### src/rtl/sub32_serial_if.sv
// Operand/result bundle for the serial subtractor.
// The master drives the operation request; the slave returns registered results.
interface sub32_serial_if;
  logic        start;
  logic [31:0] a;
  logic [31:0] b;
  logic        bi;
  logic [31:0] d;
  logic        bo;
  logic        zf;
  logic        of;
  logic        busy;
  logic        done;

  modport master (
    output start, a, b, bi,
    input  d, bo, zf, of, busy, done
  );

  modport slave (
    input  start, a, b, bi,
    output d, bo, zf, of, busy, done
  );
endinterface

### src/rtl/sub32_serial.sv
// 32-bit subtractor that walks SLICE bits per cycle, least-significant slice first.
// Results and flags are committed together, so partial differences never reach d.
module sub32_serial #(
  parameter int SLICE = 4
) (
  input  logic           clk,
  input  logic           rst,
  sub32_serial_if.slave  bus
);

  localparam int NSLICE = 32 / SLICE;
  localparam int CW     = $clog2(NSLICE);

  if (!(SLICE == 1 || SLICE == 2 || SLICE == 4 || SLICE == 8)) begin : g_bad_slice
    $error("sub32_serial: SLICE must be 1, 2, 4 or 8");
  end

  typedef enum logic [1:0] {
    IDLE = 2'd0,
    RUN  = 2'd1,
    DONE = 2'd2
  } state_t;

  state_t          state;
  state_t          state_next;
  logic [CW-1:0]   cnt;
  logic [31:0]     a_q;
  logic [31:0]     b_q;
  logic            borrow;
  logic [31:0]     res;

  logic [31:0]     d_q;
  logic            bo_q;
  logic            zf_q;
  logic            of_q;
  logic            done_q;

  logic [5:0]      base;
  logic [SLICE-1:0] a_slice;
  logic [SLICE-1:0] b_slice;
  logic [SLICE:0]  slice_diff;
  logic [31:0]     res_next;
  logic            last;
  logic            of_next;

  assign last = (cnt == CW'(NSLICE - 1));

  // One slice of the borrow chain; the top bit of slice_diff is the outgoing borrow.
  always_comb begin
    base       = 6'(int'(cnt) * SLICE);
    a_slice    = a_q[base +: SLICE];
    b_slice    = b_q[base +: SLICE];
    slice_diff = {1'b0, a_slice} - {1'b0, b_slice} - {{SLICE{1'b0}}, borrow};
    res_next   = res;
    res_next[base +: SLICE] = slice_diff[SLICE-1:0];
    of_next    = (a_q[31] != b_q[31]) && (res_next[31] != a_q[31]);
  end

  always_comb begin
    state_next = state;
    case (state)
      IDLE:    if (bus.start) state_next = RUN;
      RUN:     if (last)      state_next = DONE;
      DONE:                   state_next = IDLE;
      default:                state_next = IDLE;
    endcase
  end

  // done is registered off the DONE state, so it trails the result commit by one edge.
  always_ff @(posedge clk) begin
    if (rst) begin
      state  <= IDLE;
      cnt    <= '0;
      a_q    <= '0;
      b_q    <= '0;
      borrow <= 1'b0;
      res    <= '0;
      d_q    <= '0;
      bo_q   <= 1'b0;
      zf_q   <= 1'b0;
      of_q   <= 1'b0;
      done_q <= 1'b0;
    end else begin
      state  <= state_next;
      done_q <= (state == DONE);
      case (state)
        IDLE: begin
          if (bus.start) begin
            a_q    <= bus.a;
            b_q    <= bus.b;
            borrow <= bus.bi;
            cnt    <= '0;
            res    <= '0;
          end
        end
        RUN: begin
          res    <= res_next;
          borrow <= slice_diff[SLICE];
          cnt    <= cnt + 1'b1;
          if (last) begin
            d_q  <= res_next;
            bo_q <= slice_diff[SLICE];
            zf_q <= (res_next == 32'd0);
            of_q <= of_next;
          end
        end
        default: ;
      endcase
    end
  end

  assign bus.d    = d_q;
  assign bus.bo   = bo_q;
  assign bus.zf   = zf_q;
  assign bus.of   = of_q;
  assign bus.done = done_q;
  assign bus.busy = (state != IDLE);

endmodule
### src/flat_wrapper.sv
// flat-port wrapper written by rule: the top's interface ports become plain ports
module sub32_serial_flat 
#(
  parameter int SLICE = 4
)
  (clk, rst, bus_start, bus_a, bus_b, bus_bi, bus_d, bus_bo, bus_zf, bus_of, bus_busy, bus_done);
  sub32_serial_if bus_i ();
  input  logic clk;
  input  logic rst;
  input wire logic [$bits(bus_i.start)-1:0] bus_start;
  input wire logic [$bits(bus_i.a)-1:0] bus_a;
  input wire logic [$bits(bus_i.b)-1:0] bus_b;
  input wire logic [$bits(bus_i.bi)-1:0] bus_bi;
  output wire logic [$bits(bus_i.d)-1:0] bus_d;
  output wire logic [$bits(bus_i.bo)-1:0] bus_bo;
  output wire logic [$bits(bus_i.zf)-1:0] bus_zf;
  output wire logic [$bits(bus_i.of)-1:0] bus_of;
  output wire logic [$bits(bus_i.busy)-1:0] bus_busy;
  output wire logic [$bits(bus_i.done)-1:0] bus_done;
  assign bus_i.start = bus_start;
  assign bus_i.a = bus_a;
  assign bus_i.b = bus_b;
  assign bus_i.bi = bus_bi;
  assign bus_d = bus_i.d;
  assign bus_bo = bus_i.bo;
  assign bus_zf = bus_i.zf;
  assign bus_of = bus_i.of;
  assign bus_busy = bus_i.busy;
  assign bus_done = bus_i.done;
  sub32_serial #(.SLICE(SLICE)) u_core (.clk(clk), .rst(rst), .bus(bus_i));
endmodule
### config.mk
export PLATFORM = asap7
export DESIGN_NAME = sub32_serial_flat
export DESIGN_NICKNAME = d
export VERILOG_FILES = /design/src/rtl/sub32_serial_if.sv /design/src/rtl/sub32_serial.sv /design/src/flat_wrapper.sv
export SDC_FILE = /design/constraint.sdc
export NUM_CORES = 1
export LEC_CHECK = 0
export BUFFER_PORTS_ARGS = -buffer_cell BUFx3_ASAP7_75t_R
export CAP_MARGIN = 0
export CORE_MARGIN = 1
export CORE_UTILIZATION = 55
export CORNER = TC
export CTS_CLUSTER_DIAMETER = 50
export DETAILED_ROUTE_END_ITERATION = 7
export GPL_ROUTABILITY_DRIVEN = 1
export HOLD_SLACK_MARGIN = 3.0
export PLACE_DENSITY = 0.9
export SLEW_MARGIN = 20
export SYNTH_ARGS = -nofsm -noshare
export SYNTH_HDL_FRONTEND = slang
export SYNTH_SLANG_ARGS = --single-unit
### constraint.sdc
# times in ps, capacitances in fF
create_clock -name clk -period 1060 [get_ports clk]
set_input_delay 106 -clock clk [delete_from_list [all_inputs] [get_ports clk]]
set_output_delay 106 -clock clk [all_outputs]
set_load 5 [all_outputs]
==> results of run 1 <==
==> how the worst max path moves through the flow <==
stage / end / slack, ps / cells past startpoint / startpoint
final: u_core.bus.zf$_SDFFE_PP0P_ / 275 / 17 / u_core.cnt[2]$_SDFFE_PP0P_
after global routing: u_core.bus.zf$_SDFFE_PP0P_ / 250 / 17 / u_core.cnt[2]$_SDFFE_PP0P_
after CTS: u_core.bus.zf$_SDFFE_PP0P_ / 290 / 17 / u_core.cnt[2]$_SDFFE_PP0P_
after detailed placement: u_core.bus.zf$_SDFFE_PP0P_ / 288 / 13 / u_core.cnt[2]$_SDFFE_PP0P_
after global placement: u_core.bus.zf$_SDFFE_PP0P_ / 299 / 13 / u_core.cnt[2]$_SDFFE_PP0P_
after floorplan: u_core.bus.zf$_SDFFE_PP0P_ / 358 / 23 / u_core.cnt[1]$_SDFFE_PP0P_
==> cells by family after synthesis <==
logic type,count (synthesis)
flops,137
compound gates,238
fa+ha+maj,3
simple gates,226
buf+inv,128
==> layer usage <==
metal,up-vias,global-route usage
M6,0,0
M2,3721,0.229
M4,70,0.0344
M5,0,0.0311
M7,-,0
M3,445,0.212
M1,2687,-
==> registers in the layout, indices dropped and copies added, names as in the netlist <==
signal / flops
u_core.cnt: 3
u_core.bus.zf: 1
u_core.bus.d: 32
u_core.bus.done: 1
u_core.bus.bo: 1
u_core.res: 31
u_core.b_q: 32
u_core.borrow: 1
u_core.state: 2
u_core.a_q: 32
u_core.bus.of: 1
==> power by group through the flow <==
stage / registers (mW) / logic, mW / clock network, mW
2_1_floorplan: 0.171 / 0.0597 / 0
3_3_place_gp: 0.173 / 0.0680 / 0
3_5_place_dp: 0.173 / 0.0684 / 0
4_1_cts: 0.168 / 0.0687 / 0.167
5_1_grt: 0.169 / 0.0728 / 0.172
6_report: 0.168 / 0.0703 / 0.167
==> cell usage in the layout (no fill, tap or decap), drive strengths merged, types with 23 or more instances in the layout <==
cell type,n
BUF,140
DFFHQN,137
NAND2,98
OA211,94
INV,68
AND2,46
AO21,43
OAI22,28
OA21,26
OR3,23
==> layout make-up <==
cell class | count | area share
inverter | 66 | 0.0263
sequential | 137 | 0.360
timing repair buffer | 111 | 0.0918
tap | 96 | 0.0252
clock buffer | 29 | 0.0504
multi-input combinational | 467 | 0.445
clock inverter | 2 | 0.00131
==> metrics by stage <==
| step | cells | area (sq um) |
|---|---|---|
| 6_report | 908 | 111 |
| 5_1_grt | 908 | 111 |
| 3_5_place_dp | 875 | 105 |
| 2_1_floorplan | 732 | 97.3 |
| 3_3_place_gp | 875 | 105 |
| 4_1_cts | 906 | 110 |
==> worst reg2reg max path: cells and delay by family (launching register included) <==
| family | cells | stage delay, ps |
|---|---|---|
| DFF | 1 | 147 |
| AOI/OAI and AO/OA | 4 | 147 |
| buffers and inverters | 5 | 188 |
| and+or+nand+nor | 5 | 176 |
| adders and majority gates | 3 | 112 |
==> flow_summary.yaml, run 1 <==
run_status:
  status: "finished, final reports clean"
power:
  leakagePower_nw: 105
  p_sw_mw: 0.102
  seq_power_share: 0.415
  peakVddDrop_mv: 1.33
  p_clk_frac: 0.411
  total_power_mw: 0.405
  comb_power_share: 0.173
  power_density_nw_per_um2: 3650
  swShare: 0.251
  p_int_mw: 0.304
worst_hold_path:
  hold_depth: 2
  min_from: "bus_b[0]"
  min_to: "u_core.b_q[0]$_SDFFE_PP0P_"
  hp-class: "primary input to register"
worst_setup_path:
  rr_startpoint: "u_core.cnt[2]$_SDFFE_PP0P_"
  cp_num_buf_inv: 5
  critPathMaxFanout: 32
  worst_ep_arrival_time_ps: 856
  cp-end-kind: "register"
  slowest_stage: "DFFHQNx1"
  critical-path-top-delay-family: "buffers and inverters"
  critPathKind: "register to register"
  critical_path.max_stage_delay_ps: 147
  cp-start-kind: "register"
  critPathRequiredTime_ps: 1131
  path_cells: "INVx1 -> OA211x2 -> AO21x1 -> FAx1 -> INVx1 -> FAx1 -> OR3x2 -> INVx1 -> FAx1 -> BUFx3 -> INVx1 -> AND3x1 -> AO21x1 -> AND3x1 -> AND4x1 -> AND5x1 -> AO22x2"
  path_common_cell: "INVx1"
  rrSetupSlack_ps: 275
  r2r-end: "u_core.bus.zf$_SDFFE_PP0P_"
  ff2ff_path_depth: 17
cells_and_area:
  drive_above_1_share: 0.415
  finish.utilization: 0.647
  regArea_sq_um: 39.9
  final_nets: 871
  syn_to_final_growth_pct: 14.0
  fillCellCount: 834
  diodes: 0
  multi_input_area_sq_um: 49.3
place:
  place_congestion: 0.612
  port_buffers: 104
  dp_hpwl_um: 1380
  place_ws_ps: 288
sta:
  post-route-period-util: 0.740
  fin_skew_ps: 6.94
  slew_viol_final: 0
  max_freq_ghz: 1.27
  period_minus_slack_ps: 785
  fin_hold_ws_ps: 50.9
  tightest_slew_ps: 230
  finalSetupViolations: 0
  slew_headroom: 0.282
  tns_ps: 0
  hold_violations: 0
  setup_ws_ps: 275
  rsz0062_at_grt: "no"
grt:
  grt_max_degree: 104
  grt.total_usage: 0.104
  grt_pass1_wl_um: 3090
  grt_pass1_vias: 6409
  grt_overflow: 0
cts:
  clkTransAtPathRegs_ps: 15
  cts_tree: "done"
  hold_buffers: 0
  cts-resized-gates: 0
  cts_max_path_buffers: 2
  clk_latency_ps: 86
  cts_buffers: 17
  htree_levels: 4
  cts_root_buf: "BUFx4"
  clock_sinks: 137
  cts_setup_buffers: 0
synthesis:
  synth_common_cells: "137 x DFFHQNx1, 98 x NAND2x1, 94 x OA211x2"
  synth-async-reset-ratio: 0
  yosys-top-cells-area: "DFFHQNx1 41%, OA211x2 11%, NAND2x1 8.8%, OAI22x1 4.2%, AND2x2 4.1%"
  synthSimpleGateAreaFrac: 0.208
  synth_comb_area_leader: "compound AO/OA/AOI/OAI gates"
  syn_nets: 803
  avgSynthCellArea_sq_um: 0.133
  yosys_warnings: 1
  yosys.cell_count.top_type: "DFFHQNx1"
  netlist_area_sq_um: 97.3
  synthXorXnorAreaFrac: 0
  ys_dominant_reg_cell: "DFFHQNx1"
  synthDistinctLibCells: 36
  yosysTopAreaCell: "DFFHQNx1"
  synth_fa_ha_area_frac: 0.00629
  yosysSeqAreaShare: 0.411
  syn-instance-count: 732
  yosys.area.top_type_share: 0.411
  synth-seq-cells: 137
  synth_compound_area_frac: 0.293
detailed_routing:
  top_layer: "M5"
  ant_nets: 0
  avgRoutedWirePerCell_um: 2.17
  vias_per_cell: 7.62
  first_iter_violations: 210
  wl_um: 1970
  drt-m2-wl_um: 710
  wl_m3_um: 988
  drc_errors: 0
  dr.pass1.iters: 4
  vias: 6923
  m4_length_um: 206
die:
  die_area_sq_um: 234
  start_util: 0.567
  core_sq_um: 171
  num_io_pins: 105
  rows: 48
  die_x_um: 15.3
  die_h_um: 15.3
flow_run:
  max-cap-violations: 0
Note: power is estimated with default switching activity, not from simulation.
==> run 2, diff against run 1 <==
--- a/config.mk
+++ b/config.mk
@@ -5,6 +5,7 @@
 export SDC_FILE = /design/constraint.sdc
 export NUM_CORES = 1
 export LEC_CHECK = 0
+export ABC_AREA = 1
 export BUFFER_PORTS_ARGS = -buffer_cell BUFx3_ASAP7_75t_R
 export CAP_MARGIN = 0
 export CORE_MARGIN = 1
==> constraint.sdc (replaced) <==
# times in ps, capacitances in fF
create_clock -name clk -period 750 [get_ports clk]
set_input_delay 75 -clock clk [delete_from_list [all_inputs] [get_ports clk]]
set_output_delay 75 -clock clk [all_outputs]
set_load 5 [all_outputs]
==> run 2 against run 1 <==
  * Maximum frequency increased by 24%
  * Critical path depth is 3 higher
  * Total power up 45%
  * Synthesized cell count grew 8.3%
  * Largest power group is now clock
==> flow_summary.yaml, run 2 <==
run_status:
  status: "finished, final reports clean"
worst_setup_path:
  path_cells: "BUFx3 -> AND2x4 -> AO22x1 -> OA21x2 -> AO21x1 -> FAx1 -> INVx1 -> FAx1 -> AOI21x1 -> FAx1 -> BUFx3 -> INVx1 -> OAI21x1 -> NOR2x1 -> NAND2x1 -> NOR3x1 -> NAND2x1 -> AOI21x1 -> NAND3x1 -> OAI21x1"
  critPathRequiredTime_ps: 827
  critical_path.max_stage_delay_ps: 79
  ff2ff_path_depth: 20
  path_common_cell: "FAx1"
  slowest_stage: "DFFHQNx1"
  cp-start-kind: "register"
  critPathMaxFanout: 18
  worst_ep_arrival_time_ps: 708
  critPathKind: "register to register"
  cp-end-kind: "register"
cells_and_area:
  final_nets: 944
  drive_above_1_share: 0.387
  syn_to_final_growth_pct: 14.4
  layout_commonest_cell: "DFFHQNx1"
  multi_input_area_sq_um: 49.5
  finish.utilization: 0.644
  diodes: 0
  fillCellCount: 844
  layout_common_cells: "137 x DFFHQNx1, 135 x INVx1, 122 x OA21x2, 113 x BUFx3, 54 x NAND2x1"
  regArea_sq_um: 39.9
power:
  total_power_mw: 0.587
  peakVddDrop_mv: 1.89
  leakagePower_nw: 109
  p_int_mw: 0.430
  p_clk_frac: 0.417
  swShare: 0.267
  comb_power_share: 0.182
  seq_power_share: 0.401
  power_density_nw_per_um2: 5120
  p_sw_mw: 0.157
cts:
  clk_latency_ps: 86
  cts_buffers: 17
  cts_tree: "done"
  cts_setup_buffers: 0
  cts_root_buf: "BUFx4"
  clkTransAtPathRegs_ps: 15
  cts_max_path_buffers: 2
  hold_buffers: 0
  clock_sinks: 137
  cts-resized-gates: 0
  htree_levels: 4
place:
  dp_hpwl_um: 1390
  port_buffers: 104
  place_congestion: 0.572
die:
  num_io_pins: 105
  die_x_um: 15.5
  start_util: 0.563
  core_sq_um: 178
  die_area_sq_um: 240
  rows: 49
  die_h_um: 15.5
synthesis:
  synth_common_cells: "137 x DFFHQNx1, 137 x INVx1, 122 x OA21x2"
  yosys_warnings: 1
  synth-seq-cells: 137
  ys_dominant_reg_cell: "DFFHQNx1"
  synth-async-reset-ratio: 0
  syn_nets: 864
  yosysTopAreaCell: "DFFHQNx1"
  synthDistinctLibCells: 35
  avgSynthCellArea_sq_um: 0.126
  syn-instance-count: 793
  netlist_area_sq_um: 100
  yosys.area.top_type_share: 0.399
  yosys-top-cells-area: "DFFHQNx1 40%, OA21x2 12%, INVx1 6.0%, NAND2x1 4.7%, AO22x1 4.3%"
  yosysSeqAreaShare: 0.399
detailed_routing:
  dr.pass1.iters: 4
  ant_nets: 0
  first_iter_violations: 223
  vias_per_cell: 7.29
  avgRoutedWirePerCell_um: 2.01
  wl_um: 1980
  drc_errors: 0
  vias: 7171
sta:
  fin_skew_ps: 6.04
  period_minus_slack_ps: 631
  post-route-period-util: 0.842
  tightest_slew_ps: 221
  max_freq_ghz: 1.58
  hold_violations: 0
  tns_ps: 0
  finalSetupViolations: 0
  slew_viol_final: 0
  rsz0062_at_grt: "no"
  slew_headroom: 0.308
grt:
  grt_max_degree: 58
  grt.total_usage: 0.102
  grt_pass1_vias: 6471
  grt_pass1_wl_um: 3160
  grt_overflow: 0
flow_run:
  max-cap-violations: 0
worst_hold_path:
  hp-class: "primary input to register"
  hold_depth: 2
run 2: cell type report:
cell class	count	area share
Multi-Input combinational cell	461	0.432
Sequential cell	137	0.349
Timing Repair Buffer	113	0.0862
Inverter	143	0.0561
Clock buffer	26	0.0477
Tap cell	98	0.0249
Clock inverter	6	0.00433
run 2: through the flow:
stage | hold WS (ps) | worst slack [ps] | instance area [sq um] | std cells
2_1_floorplan | 51.3 | 172 | 100 | 793
3_3_place_gp | 53.1 | 143 | 109 | 952
3_5_place_dp | 52.9 | 128 | 109 | 952
4_1_cts | 5.54 | 123 | 115 | 984
5_1_grt | 5.19 | 97.4 | 115 | 984
6_report | 7.63 | 119 | 115 | 984
run 2: layer usage:
| metal | vias to the layer above | global-route usage | wire length, um |
|---|---|---|---|
| M7 | - | 0 | 0 |
| M3 | 491 | 0.194 | 941 |
| M6 | 0 | 0 | 0 |
| M2 | 3843 | 0.229 | 706 |
| M1 | 2769 | - | - |
| M4 | 68 | 0.0463 | 269 |
| M5 | 0 | 0.0282 | 58 |
run 2: logic make-up after synthesis:
kind of cell               synth area share
xor gates and xnor gates            0.00160
and+or+nand+nor                       0.158
adders and majority gates           0.00611
DFF                                   0.399
buffers and inverters                 0.107
AOI/OAI and AO/OA                     0.329
run 2: path summary, 6_finish.rpt:
kind         slack [ps]                            end                           from
max                 119     u_core.bus.zf$_SDFFE_PP0P_     u_core.cnt[0]$_SDFFE_PP0P_
min                   8     u_core.borrow$_SDFFE_PP0P_                            rst
max reg2reg         119     u_core.bus.zf$_SDFFE_PP0P_     u_core.cnt[0]$_SDFFE_PP0P_
min reg2reg          54  u_core.bus.d[16]$_SDFFE_PP0P_  u_core.bus.d[16]$_SDFFE_PP0P_
run 2: critical path: cells and delay by family, from the launching register on:
family | cells | cell delay, ps
buffers and inverters | 4 | 134
DFF | 1 | 79
AOI/OAI and AO/OA | 7 | 159
and+or+nand+nor | 6 | 138
adders and majority gates | 3 | 103
run 2: power by group through the flow:
stage / logic [mW] / clock network, mW / registers (mW)
floorplan: 0.0887 / 0 / 0.241
global placement: 0.105 / 0 / 0.242
detailed placement: 0.106 / 0 / 0.242
CTS: 0.106 / 0.244 / 0.236
global route: 0.111 / 0.252 / 0.236
finish: 0.107 / 0.245 / 0.235
